## src/rtl/raster_addr_gen_if.sv

```systemverilog
// Handshake and configuration bundle for raster_addr_gen.
// The frame-buffer side drives through master; the generator uses slave.
interface raster_addr_gen_if #(
  parameter int ROW_W  = 11,
  parameter int COL_W  = 11,
  parameter int ADDR_W = ROW_W + COL_W
);
  logic              start;
  logic [COL_W-1:0]  col_max;
  logic [ROW_W-1:0]  row_max;
  logic              plane_en;
  logic [1:0]        plane_sel;
  logic              out_valid;
  logic              out_ready;
  logic [ADDR_W-1:0] address;
  logic [ROW_W-1:0]  row;
  logic [COL_W-1:0]  col;
  logic [1:0]        bayer_ph;
  logic              eol;
  logic              last;
  logic              busy;
  logic              frame_done;

  modport master (
    output start, col_max, row_max, plane_en, plane_sel, out_ready,
    input  out_valid, address, row, col, bayer_ph, eol, last, busy, frame_done
  );

  modport slave (
    input  start, col_max, row_max, plane_en, plane_sel, out_ready,
    output out_valid, address, row, col, bayer_ph, eol, last, busy, frame_done
  );
endinterface

```

## src/rtl/raster_addr_gen.sv

```systemverilog
// Raster / Bayer-plane address walker: emits row*col_max+col per handshake,
// built from a running row base so no multiplier is needed.
//   state  | meaning
//   S_IDLE | waiting for start, config inputs sampled on start
//   S_RUN  | beats being offered on out_valid
//   S_DONE | frame_done pulse, start ignored
module raster_addr_gen #(
  parameter int ROW_W  = 11,
  parameter int COL_W  = 11,
  parameter int ADDR_W = ROW_W + COL_W
) (
  input  logic clk,
  input  logic rst,
  raster_addr_gen_if.slave bus
);
  localparam int CW1 = COL_W + 1;
  localparam int RW1 = ROW_W + 1;

  typedef enum logic [1:0] {
    S_IDLE = 2'd0,
    S_RUN  = 2'd1,
    S_DONE = 2'd2
  } state_t;

  state_t            state_q, state_d;
  logic [COL_W-1:0]  col_max_q, col_max_d;
  logic [ROW_W-1:0]  row_max_q, row_max_d;
  logic              plane_q, plane_d;
  logic              c0_q, c0_d;
  logic [ADDR_W-1:0] rstep_q, rstep_d;
  logic [ADDR_W-1:0] rbase_q, rbase_d;
  logic [ADDR_W-1:0] addr_q, addr_d;
  logic [ROW_W-1:0]  row_q, row_d;
  logic [COL_W-1:0]  col_q, col_d;
  logic              eol_q, eol_d;
  logic              last_q, last_d;

  logic              r0_in, c0_in, empty_in;
  logic [1:0]        step_cur, step_nx;
  logic [CW1-1:0]    col_nx_w;
  logic [RW1-1:0]    row_nx_w;

  always_comb begin
    state_d   = state_q;
    col_max_d = col_max_q;
    row_max_d = row_max_q;
    plane_d   = plane_q;
    c0_d      = c0_q;
    rstep_d   = rstep_q;
    rbase_d   = rbase_q;
    row_d     = row_q;
    col_d     = col_q;

    r0_in    = bus.plane_en & bus.plane_sel[1];
    c0_in    = bus.plane_en & bus.plane_sel[0];
    empty_in = (bus.col_max <= COL_W'(c0_in)) || (bus.row_max <= ROW_W'(r0_in));
    step_cur = plane_q ? 2'd2 : 2'd1;

    unique case (state_q)
      S_IDLE: begin
        if (bus.start) begin
          col_max_d = bus.col_max;
          row_max_d = bus.row_max;
          plane_d   = bus.plane_en;
          c0_d      = c0_in;
          // Row stride is col_max or 2*col_max; the starting row is 0 or 1.
          rstep_d   = bus.plane_en ? (ADDR_W'(bus.col_max) << 1) : ADDR_W'(bus.col_max);
          rbase_d   = r0_in ? ADDR_W'(bus.col_max) : '0;
          row_d     = ROW_W'(r0_in);
          col_d     = COL_W'(c0_in);
          state_d   = empty_in ? S_DONE : S_RUN;
        end
      end
      S_RUN: begin
        if (bus.out_ready) begin
          if (last_q) begin
            state_d = S_DONE;
          end else if (eol_q) begin
            col_d   = COL_W'(c0_q);
            row_d   = row_q + ROW_W'(step_cur);
            rbase_d = rbase_q + rstep_q;
          end else begin
            col_d = col_q + COL_W'(step_cur);
          end
        end
      end
      S_DONE:  state_d = S_IDLE;
      default: state_d = S_IDLE;
    endcase

    // Flags for the beat about to be presented, one bit wider to absorb col+2 overflow.
    step_nx  = plane_d ? 2'd2 : 2'd1;
    col_nx_w = {1'b0, col_d} + CW1'(step_nx);
    row_nx_w = {1'b0, row_d} + RW1'(step_nx);
    addr_d   = rbase_d + ADDR_W'(col_d);
    eol_d    = (state_d == S_RUN) && (col_nx_w >= {1'b0, col_max_d});
    last_d   = eol_d && (row_nx_w >= {1'b0, row_max_d});
  end

  always_ff @(posedge clk or posedge rst) begin
    if (rst) begin
      state_q   <= S_IDLE;
      col_max_q <= '0;
      row_max_q <= '0;
      plane_q   <= 1'b0;
      c0_q      <= 1'b0;
      rstep_q   <= '0;
      rbase_q   <= '0;
      addr_q    <= '0;
      row_q     <= '0;
      col_q     <= '0;
      eol_q     <= 1'b0;
      last_q    <= 1'b0;
    end else begin
      state_q   <= state_d;
      col_max_q <= col_max_d;
      row_max_q <= row_max_d;
      plane_q   <= plane_d;
      c0_q      <= c0_d;
      rstep_q   <= rstep_d;
      rbase_q   <= rbase_d;
      addr_q    <= addr_d;
      row_q     <= row_d;
      col_q     <= col_d;
      eol_q     <= eol_d;
      last_q    <= last_d;
    end
  end

  assign bus.out_valid  = (state_q == S_RUN);
  assign bus.busy       = (state_q != S_IDLE);
  assign bus.frame_done = (state_q == S_DONE);
  assign bus.address    = addr_q;
  assign bus.row        = row_q;
  assign bus.col        = col_q;
  assign bus.bayer_ph   = {row_q[0], col_q[0]};
  assign bus.eol        = eol_q;
  assign bus.last       = last_q;
endmodule
```

## src/flat_wrapper.sv

```systemverilog
// flat-port wrapper written by rule: the top's interface ports become plain ports
module raster_addr_gen_flat 
#(
  parameter int ROW_W  = 11,
  parameter int COL_W  = 11,
  parameter int ADDR_W = ROW_W + COL_W
)
  (clk, rst, bus_start, bus_col_max, bus_row_max, bus_plane_en, bus_plane_sel, bus_out_ready, bus_out_valid, bus_address, bus_row, bus_col, bus_bayer_ph, bus_eol, bus_last, bus_busy, bus_frame_done);
  raster_addr_gen_if #(.ROW_W(ROW_W), .COL_W(COL_W), .ADDR_W(ADDR_W)) bus_i ();
  input  logic clk;
  input  logic rst;
  input wire logic [$bits(bus_i.start)-1:0] bus_start;
  input wire logic [$bits(bus_i.col_max)-1:0] bus_col_max;
  input wire logic [$bits(bus_i.row_max)-1:0] bus_row_max;
  input wire logic [$bits(bus_i.plane_en)-1:0] bus_plane_en;
  input wire logic [$bits(bus_i.plane_sel)-1:0] bus_plane_sel;
  input wire logic [$bits(bus_i.out_ready)-1:0] bus_out_ready;
  output wire logic [$bits(bus_i.out_valid)-1:0] bus_out_valid;
  output wire logic [$bits(bus_i.address)-1:0] bus_address;
  output wire logic [$bits(bus_i.row)-1:0] bus_row;
  output wire logic [$bits(bus_i.col)-1:0] bus_col;
  output wire logic [$bits(bus_i.bayer_ph)-1:0] bus_bayer_ph;
  output wire logic [$bits(bus_i.eol)-1:0] bus_eol;
  output wire logic [$bits(bus_i.last)-1:0] bus_last;
  output wire logic [$bits(bus_i.busy)-1:0] bus_busy;
  output wire logic [$bits(bus_i.frame_done)-1:0] bus_frame_done;
  assign bus_i.start = bus_start;
  assign bus_i.col_max = bus_col_max;
  assign bus_i.row_max = bus_row_max;
  assign bus_i.plane_en = bus_plane_en;
  assign bus_i.plane_sel = bus_plane_sel;
  assign bus_i.out_ready = bus_out_ready;
  assign bus_out_valid = bus_i.out_valid;
  assign bus_address = bus_i.address;
  assign bus_row = bus_i.row;
  assign bus_col = bus_i.col;
  assign bus_bayer_ph = bus_i.bayer_ph;
  assign bus_eol = bus_i.eol;
  assign bus_last = bus_i.last;
  assign bus_busy = bus_i.busy;
  assign bus_frame_done = bus_i.frame_done;
  raster_addr_gen #(.ROW_W(ROW_W), .COL_W(COL_W), .ADDR_W(ADDR_W)) u_core (.clk(clk), .rst(rst), .bus(bus_i));
endmodule
```

## config.mk

```make
export PLATFORM = ihp-sg13g2
export DESIGN_NAME = raster_addr_gen_flat
export DESIGN_NICKNAME = d
export VERILOG_FILES = /design/src/rtl/raster_addr_gen_if.sv /design/src/rtl/raster_addr_gen.sv /design/src/flat_wrapper.sv
export SDC_FILE = /design/constraint.sdc
export NUM_CORES = 1
export LEC_CHECK = 0
export ABC_AREA = 1
export ABC_CLOCK_PERIOD_IN_PS = 5900
export BUFFER_PORTS_ARGS = -buffer_cell sg13g2_buf_4
export CAP_MARGIN = 20
export CORE_UTILIZATION = 38
export DETAILED_ROUTE_END_ITERATION = 8
export PLACE_DENSITY = 0.62
export SLEW_MARGIN = 15
export SYNTH_ARGS = -nofsm -noshare
export SYNTH_HDL_FRONTEND = slang
export SYNTH_SLANG_ARGS = --single-unit
```

## constraint.sdc

```tcl
create_clock -name clk -period 5.9 [get_ports clk]
set_input_delay 1.18 -clock clk [delete_from_list [all_inputs] [get_ports clk]]
set_output_delay 1.18 -clock clk [all_outputs]
set_load 0.05 [all_outputs]
```

; ---- Word-level counts from Yosys, hierarchy flattened
; Index checks and enable logic that the tools add are counted.
; W data, S select, Z words.
[classes]
add_sub_neg = 6
magnitude_cmp = 4
n_eq_ne = 3
mux = 30
bitwise = 2
reduce_logical = 6
[op_table]
columns = cell, count
row1 = $mux W11, 13
row2 = $mux W22, 4
row3 = $pmux W11 S2, 2
row4 = $pmux W22 S2, 1
row5 = $add A11 B2 Y12, 2
row6 = $ge A12 B11 Y1, 2
row7 = $add A11 B2 Y11, 2
row8 = $add A22 B11 Y22, 1
row9 = $add A22 B22 Y22, 1
row10 = $le A11 B1 Y1, 2
row11 = $mux W12, 1
row12 = $mux W2, 6
row13 = $eq A2 B1 Y1 const B, 2
row14 = $pmux W2 S2, 1
row15 = $and A1 B1 Y1, 2
row16 = $eq A2 B2 Y1 const B, 1
row17 = $logic_and A1 B1 Y1, 2
row18 = $logic_not A2 Y1, 1
row19 = $mux W1, 2
row20 = $reduce_and A2 Y1, 1
row21 = $reduce_bool A2 Y1, 1
row22 = $logic_or A1 B1 Y1, 1
[word_totals]
reg_bits = 116
inputBits = 29
output_inout_bits = 51

; ---- Logic depth before layout (Yosys ltp)
; Gate-level depths: netlist of run 1.
[depth]
ltp_word = 10
ltp_mapped = 27
mapped_depth_nobuf = 27

; ---- Worst setup path before layout of run 1
; No wires, ideal clock.
[synth_timing]
kind = input-to-reg
from = input port bus_out_ready
to = register u_core.addr_q[21] (netlist: u_core.bus.address[21])
setup_time_ns = 0.119
arrival_ns = 3.302
path_slack_ns = 2.479
stages = 25
path_buffers = 0
path_cell_list = inv_4 -> nor2_2 -> nand3_1 -> nor2_2 -> nand3_1 -> nand2b_2 -> nor2_2 -> nor2_1 -> a21oi_2 -> inv_4 -> nand2_2 -> nand2_2 -> nor2b_2 -> nand2_2 -> nand2_2 -> nand2_2 -> nand2_2 -> nand3_1 -> nand2_2 -> nand4_1 -> nor3_2 -> nand3_1 -> nor3_2 -> nand3_1 -> nand2_1
[synth_between]
elab_chain_len = 3
[synth_lines]
columns = element, line
row1 = "start, declared", flat_wrapper.sv:17  ; input wire logic [$bits(bus_i.out_ready)-1:0] bus_out_ready;
row2 = $mux W11, raster_addr_gen.sv:75  ; if (bus.out_ready) begin
row3 = $pmux W11 S2, raster_addr_gen.sv:59  ; unique case (state_q)
row4 = named net u_core.col_d[6], raster_addr_gen.sv:34  ; logic [COL_W-1:0] col_q, col_d;
row5 = $add A22 B11 Y22, raster_addr_gen.sv:95  ; addr_d = rbase_d + ADDR_W'(col_d);
row6 = named net u_core.addr_d[21], raster_addr_gen.sv:32  ; logic [ADDR_W-1:0] addr_q, addr_d;
row7 = "end signal, assigned", raster_addr_gen.sv:122  ; addr_q <= addr_d;
row8 = "end, declared", raster_addr_gen.sv:32
; The timed path passes the listed nets, and every way through them passes these cells.
; A chain may end at the register's enable or synchronous reset.

; ---- Worst setup path in the final report of run 1
[layout_timing]
from = input port bus_start
to = register u_core.addr_q[21] (netlist: u_core.bus.address[21])
[layout_between]
elab_chain_len = 3
[layout_lines]
columns = element, line
row1 = "start, declared", flat_wrapper.sv:12  ; input wire logic [$bits(bus_i.start)-1:0] bus_start;
row2 = $mux W22 or $mux W11 (tied branches), raster_addr_gen.sv:61  ; if (bus.start) begin
row3 = $pmux W22 S2 or $pmux W11 S2 (tied branches), raster_addr_gen.sv:59
row4 = $add A22 B11 Y22 *, raster_addr_gen.sv:95
row5 = named net u_core.addr_d[21], raster_addr_gen.sv:32
; Mark *: on every way through the listed nets, which the timed path passes. The rest lies on a longest branch.

==> results of run 1 <==
[cell type report]
class / count / area [um2]
flip-flops and latches: 106 / 5190
clock buffers: 17 / 749
repair buffers: 112 / 1390
clock inverters: 6 / 32.7
inverters: 118 / 673
multi-input cells: 534 / 4920
fillers: 1728 / 15200
[worst max-delay path by stage]
stage	from	to	depth (start not counted)
after floorplan	bus_out_ready	u_core.bus.address[21]	25
after global placement	bus_start	u_core.bus.address[21]	25
final	bus_start	u_core.bus.address[21]	25
after detailed placement	bus_start	u_core.bus.address[21]	26
after CTS	bus_start	u_core.bus.address[21]	25
after global routing	bus_start	u_core.bus.address[21]	25
[power by group]
group          total [W]  switching [W]  internal [W]
Sequential       0.00138      0.0000791       0.00130
Clock           0.000619       0.000209      0.000409
Combinational   0.000990       0.000621      0.000369
Total            0.00299       0.000909       0.00208
[critical path, cell delays in order]
cell            delay [ns]
sg13g2_buf_4          0.07
sg13g2_nand3_1        0.24
sg13g2_buf_1          0.20
sg13g2_buf_1          0.17
sg13g2_nor2_2         0.21
sg13g2_nand2_2        0.09
sg13g2_nand3_1        0.12
sg13g2_nand2_2        0.08
sg13g2_o21ai_1        0.17
sg13g2_nand2_1        0.10
sg13g2_nand3_1        0.07
sg13g2_nand3_1        0.10
sg13g2_nand2_1        0.10
sg13g2_nand2_2        0.07
sg13g2_nand2_2        0.05
sg13g2_nand2_2        0.05
sg13g2_nand2_2        0.04
sg13g2_nand3_1        0.15
sg13g2_nand2_2        0.08
sg13g2_nand4_1        0.20
sg13g2_nor3_2         0.18
sg13g2_nand3_1        0.22
sg13g2_nor3_2         0.17
sg13g2_nand3_1        0.10
sg13g2_nand2_1        0.05
[routing by layer]
layer	GRT usage [%]	vias to the layer above
Metal1	-	2806
Metal5	0	-
Metal2	17.0	2379
Metal3	12.4	100
Metal4	0.350	0
[sequential cells by signal, indices dropped and copies added, names as in the netlist]
signal / flops
u_core.bus.col: 11
u_core.bus.eol: 1
u_core.bus.row: 11
u_core.rbase_q: 22
u_core.col_max_q: 11
u_core.plane_q: 1
u_core.c0_q: 1
u_core.bus.address: 22
u_core.bus.last: 1
u_core.row_max_q: 11
u_core.state_q: 2
u_core.rstep_q: 12
[cell usage in the layout (no fill, tap or decap), types with 3 or more instances in the layout]
cell,synthesis,routed
sg13g2_a21o_1,3,3
sg13g2_a21oi_1,53,53
sg13g2_a21oi_2,5,5
sg13g2_a22oi_1,18,18
sg13g2_buf_1,12,33
sg13g2_buf_16,0,16
sg13g2_buf_4,1,79
sg13g2_dfrbpq_1,106,106
sg13g2_inv_1,111,117
sg13g2_inv_4,5,5
sg13g2_mux2_1,6,6
sg13g2_nand2_1,152,152
sg13g2_nand2_2,18,18
sg13g2_nand2b_1,22,22
sg13g2_nand3_1,49,49
sg13g2_nand3b_1,3,3
sg13g2_nand4_1,7,7
sg13g2_nor2_1,56,56
sg13g2_nor2_2,8,8
sg13g2_nor2b_1,11,11
sg13g2_nor2b_2,4,4
sg13g2_nor3_1,11,11
sg13g2_nor4_1,4,4
sg13g2_o21ai_1,58,58
sg13g2_xnor2_1,25,25
sg13g2_xor2_1,14,14
[through the flow]
stage / setup WS (ns) / hold WS, ns / instance area, um2 / cells
after floorplan: 2.48 / 0.280 / 10900 / 777
after global placement: 1.63 / 0.296 / 12200 / 870
after detailed placement: 1.49 / 0.298 / 12200 / 870
after CTS: 1.82 / 0.308 / 13000 / 893
after global routing: 1.46 / 0.331 / 13000 / 893
final: 1.83 / 0.310 / 13000 / 893
[kinds of logic after synthesis]
family	after synthesis	share of synthesized area (%)
simple gates	352	26.8
mux	6	0.995
flops	106	47.4
buf+inv	137	7.58
xor+xnor	39	5.17
compound gates	137	12.0
==> impl_metrics.yaml, run 1 <==
critical_path:
  critPathKind: "in -> reg"
  ff2ff_setup_slack_ns: 2.54
  critical_path.reg2reg.endpoint: "u_core.bus.address[21]"
  cp_max_fo: 8
  cp.arrival_ns: 4.25
  startpoint_type: "primary input"
  r2r.worst_path.cells: 25
  rr_startpoint: "u_core.state_q[0]"
  critPathRequiredTime_ns: 6.08
  setup.worst_path.end_class: "register"
yosys:
  top_flip_flop_cell_by_instance_count_after_synthesis: "sg13g2_dfrbpq_1"
  number_of_warnings_printed_during_yosys_synthesis: 1
  yosys-top-cells-area: "sg13g2_dfrbpq_1 47%, sg13g2_nand2_1 10%, sg13g2_inv_1 5.5%"
  synth_most_common_cell: "sg13g2_nand2_1"
  seq_area_frac_synth_pct: 47.4
  netlist.area_leader.share_pct: 47.4
  synth_area_leader_cell: "sg13g2_dfrbpq_1"
  synth-seq-cells: 106
  synth_common_cells: "152 x sg13g2_nand2_1, 111 x sg13g2_inv_1, 106 x sg13g2_dfrbpq_1"
  syn-cell-area_mm2: 0.0109
  mappedNetlistNets: 806
  synthesis.area_per_instance_um2: 14.1
  syn-instance-count: 777
  synth.distinct_cells: 31
power_and_ir_drop:
  power.leakage_nw: 1020
  design_power_total_w: 0.00299
  power.ir.vdd_worst_mv: 4.36
  power_density_mw_per_mm2: 231
placement:
  buffer_ports.inserted: 79
  dp_hpwl_um: 18100
  gp_routability_congestion: 0.517
grt:
  grt_overflow: 0
  grt_pass1_wl_um: 34700
  globalRouteTotalUtil_pct: 7.32
  first_global_vias: 5313
  antenna_violations_before_repair: 0
  grt_max_degree: 17
clocking:
  cts_inserted_buffers: 17
  tritoncts: "done"
  clk_pin_slew_worst_paths_ns: 0.03
  clk-insertion-delay-late_ns: 0.30
  htree_num_levels: 4
  cts_num_sinks: 106
  cts_max_path_buffers: 2
  post_cts.repair.setup_buffers: 0
  cts-root-buf: "sg13g2_buf_8"
  cts_resized: 0
  hold_buffers: 0
worst_hold_path:
  min-delay-start: "u_core.rstep_q[5]"
  hold_depth: 2
  hold_path_class: "reg -> reg"
  timing.hold.worst_endpoint: "u_core.rstep_q[5]"
route:
  num_vias: 5285
  drt.antenna.violating_nets: 0
  post_drt_via_cell_ratio: 5.92
  metal4RoutedLength_um: 659
  routed.top_layer: "Metal4"
  wl_metal2_um: 11400
  remaining_drc_errors: 0
  dr_wl_metal3_um: 10400
  first_iter_violations: 247
  first_pass_iters: 4
  wl_per_cell_um: 25.2
  finalWirelength_um: 22500
die:
  fp.dieH_um: 205
  initial_utilization_pct: 38.8
  fp.dieArea_mm2: 0.0419
  die-width_um: 205
  fp-row-count: 44
  well_tap_count: 0
  core-area_mm2: 0.0282
  ios: 80
sta:
  finalMaxSlewViolations: 0
  final_setup_violating_endpoints: 0
  layout_min_cycle_time_ns: 4.07
  number_of_max_fanout_violations_in_the_final_report: 1
  unrepaired_setup_endpoints_after_global_routing: "no"
  finalCritPeriodShare_pct: 68.9
  worst_slew_pin_slew_ns: 0.643
  fin_worst_skew_ns: 0.00280
  totalNegativeSetupSlack_ns: 0
  worst_slew_margin_rel_pct: 74.3
  max_freq_ghz: 0.246
  timing.final.hold_violations: 0
outcome:
  status: "complete, but fails checks"
  failed_checks: "fanout limit"
cells_and_area:
  antennaDiodeCount: 0
  area_delta_synth_final_pct: 18.4
  final_net_count: 918
  utilization_pct: 46.0
  layout-drive-gt1-share_pct: 15.8
job:
  number_of_maximum_capacitance_constraint_violations: 0
Power figures use the tool's default switching activity.
==> run 2: changes to the inputs <==
Settings changed: ABC_CLOCK_PERIOD_IN_PS 5900 to 3500, PLACE_DENSITY 0.62 to 0.64.
Clock period 5.9 ns to 3.5 ns, I/O delays scaled along.
==> run 2 against run 1 <==
  * The flow still finishes with violations (fanout limit)
  * Clock skew is 0.024 ns higher
  * Clock power is 68% higher
  * Register-to-register slack worse by 1.9 ns
  * Sequential cell count stayed put
  * Largest power group unchanged
  * Setup slack lost 1.4 ns
  * Critical path depth shrank 1
  * Routed wire length rose by 2.1%
  * Count of clock-buffer cells in the layout did not move
  * Utilization grew 0.47 points
==> impl_metrics.yaml, run 2 (synthesis gave the netlist of run 1 again) <==
route:
  num_vias: 5346
  dr_wl_metal3_um: 10600
  wl_metal2_um: 11600
  drt.antenna.violating_nets: 0
  metal4RoutedLength_um: 751
  first_iter_violations: 341
  first_pass_iters: 4
  post_drt_via_cell_ratio: 5.87
  wl_per_cell_um: 25.2
  finalWirelength_um: 22900
  remaining_drc_errors: 0
clocking:
  hold_buffers: 0
  cts-root-buf: "sg13g2_buf_8"
  htree_num_levels: 4
  cts_resized: 0
  cts_num_sinks: 106
  clk-insertion-delay-late_ns: 0.31
  tritoncts: "done"
  clk_pin_slew_worst_paths_ns: 0.03
  post_cts.repair.setup_buffers: 0
  cts_inserted_buffers: 17
  cts_max_path_buffers: 2
cells_and_area:
  final_net_count: 936
  layout-drive-gt1-share_pct: 15.6
  seq_area_mm2: 0.00519
  multi_input_area_mm2: 0.00492
  area_delta_synth_final_pct: 19.6
  commonest_cells_after_routing_fill_and_taps_aside: "152 x sg13g2_nand2_1, 117 x sg13g2_inv_1, 106 x sg13g2_dfrbpq_1"
  num-fill-cells: 1695
  antennaDiodeCount: 0
  fin_area_mm2: 0.0131
  layout.cells.most_common: "sg13g2_nand2_1"
power_and_ir_drop:
  power.leakage_nw: 1020
  power_density_mw_per_mm2: 388
  power.ir.vdd_worst_mv: 7.46
grt:
  grt_max_degree: 17
  grt_pass1_wl_um: 35700
  grt_overflow: 0
  antenna_violations_before_repair: 0
  globalRouteTotalUtil_pct: 7.45
  first_global_vias: 5570
die:
  fp-row-count: 44
  fp.dieH_um: 205
  fp.dieArea_mm2: 0.0419
  die-width_um: 205
  well_tap_count: 0
  initial_utilization_pct: 38.8
  core-area_mm2: 0.0282
  ios: 80
critical_path:
  critPathRequiredTime_ns: 3.65
  setup.worst_path.end_class: "register"
  critPathKind: "in -> reg"
  max_stage_delay_ns: 0.26
  cp_slowest_cell: "sg13g2_nor3_1"
  worst_path_dominant_cell_family: "simple AND/OR/NAND/NOR gates"
  worstPathCellList: "buf_4, inv_4, nor2_2, nand2_1, nor2_1, buf_1, nand2_1, nor2_1, inv_1, nor2_1, inv_1, nor2b_1, a21oi_1, nor2b_1, inv_1, nor3_1, nand3_1, nand2b_1, xor2_1, nor2_1, nor2_1, a22oi_1, a21oi_1, nor3_1"
  cp_max_fo: 5
  cp.arrival_ns: 3.26
  critPathBufInv: 6
  startpoint_type: "primary input"
  cp_common_cell: "sg13g2_nor2_1"
placement:
  buffer_ports.inserted: 79
  gp_routability_congestion: 0.524
  dp_hpwl_um: 18500
  placed_area_mm2: 0.0123
outcome:
  failed_checks: "fanout limit"
  status: "complete, but fails checks"
sta:
  unrepaired_setup_endpoints_after_global_routing: "no"
  timing.final.hold_violations: 0
  totalNegativeSetupSlack_ns: 0
  max_freq_ghz: 0.322
  finalCritPeriodShare_pct: 88.6
  number_of_max_fanout_violations_in_the_final_report: 1
  layout_min_cycle_time_ns: 3.10
  fin_worst_skew_ns: 0.0268
  worst_slew_pin_slew_ns: 0.337
  final_setup_violating_endpoints: 0
  finalMaxSlewViolations: 0
  worst_slew_margin_rel_pct: 86.6
worst_hold_path:
  hold_path_class: "reg -> reg"
job:
  number_of_maximum_capacitance_constraint_violations: 0
run 2: worst paths after layout:
path | startpoint | endpoint | slack [ns] | cells past startpoint
worst max register to register | u_core.state_q[0] | u_core.bus.last | 0.60 | 20
worst max-delay path | bus_out_ready | u_core.bus.last | 0.40 | 24
worst min register to register | u_core.rstep_q[2] | u_core.rstep_q[2] | 0.31 | 2
worst min-delay path | u_core.rstep_q[2] | u_core.rstep_q[2] | 0.31 | 2
max in group asynchronous | rst | u_core.bus.col[7] | 2.05 | 5
min in group asynchronous | rst | u_core.bus.row[9] | 0.71 | 2
run 2: metal layers:
layer,track usage [%],share of wire [%],up-vias
Metal1,-,-,2839
Metal2,18.0,51,2424
Metal3,12.3,46,83
Metal4,0.0424,3.3,0
Metal5,0,0,-
run 2: per-stage QoR:
stage,total power [W],instances,util (%),hold slack (ns),setup WS [ns]
CTS,0.00510,911,46.5,0.312,0.439
global route,0.00536,911,46.5,0.333,0.0759
detailed placement,0.00405,888,43.7,0.297,0.123
finish,0.00507,911,46.5,0.312,0.399
global placement,0.00403,888,43.7,0.297,0.201
floorplan,0.00355,777,-,0.280,0.559
run 2: area by class of cell:
| cell class | count | area share [%] |
|---|---|---|
| clock buffers | 17 | 5.72 |
| repair buffers | 130 | 11.6 |
| multi-input cells | 534 | 37.6 |
| clock inverters | 6 | 0.249 |
| flip-flops and latches | 106 | 39.7 |
| inverters | 118 | 5.14 |
run 2: report_power, final:
part / internal, W / switching [W]
Combinational: 0.000634 / 0.00107
Sequential: 0.00219 / 0.000136
Clock: 0.000690 / 0.000354
Total: 0.00352 / 0.00156
run 2: worst register-to-register path: stages (launching register included):
cell and delay (ns):
sg13g2_dfrbpq_1 0.23, sg13g2_inv_1 0.06, sg13g2_nand3_1 0.11, sg13g2_buf_1 0.19, sg13g2_inv_1 0.07, sg13g2_nor2_1 0.09, sg13g2_buf_1 0.18, sg13g2_buf_1 0.17
sg13g2_o21ai_1 0.09, sg13g2_nand3_1 0.10, sg13g2_nand3_1 0.15, sg13g2_nand2b_1 0.16, sg13g2_nor3_1 0.26, sg13g2_nand3_1 0.20, sg13g2_nand2b_1 0.16, sg13g2_xor2_1 0.14
sg13g2_nor2_1 0.08, sg13g2_nor2_1 0.04, sg13g2_a22oi_1 0.10, sg13g2_a21oi_1 0.09, sg13g2_nor3_1 0.09
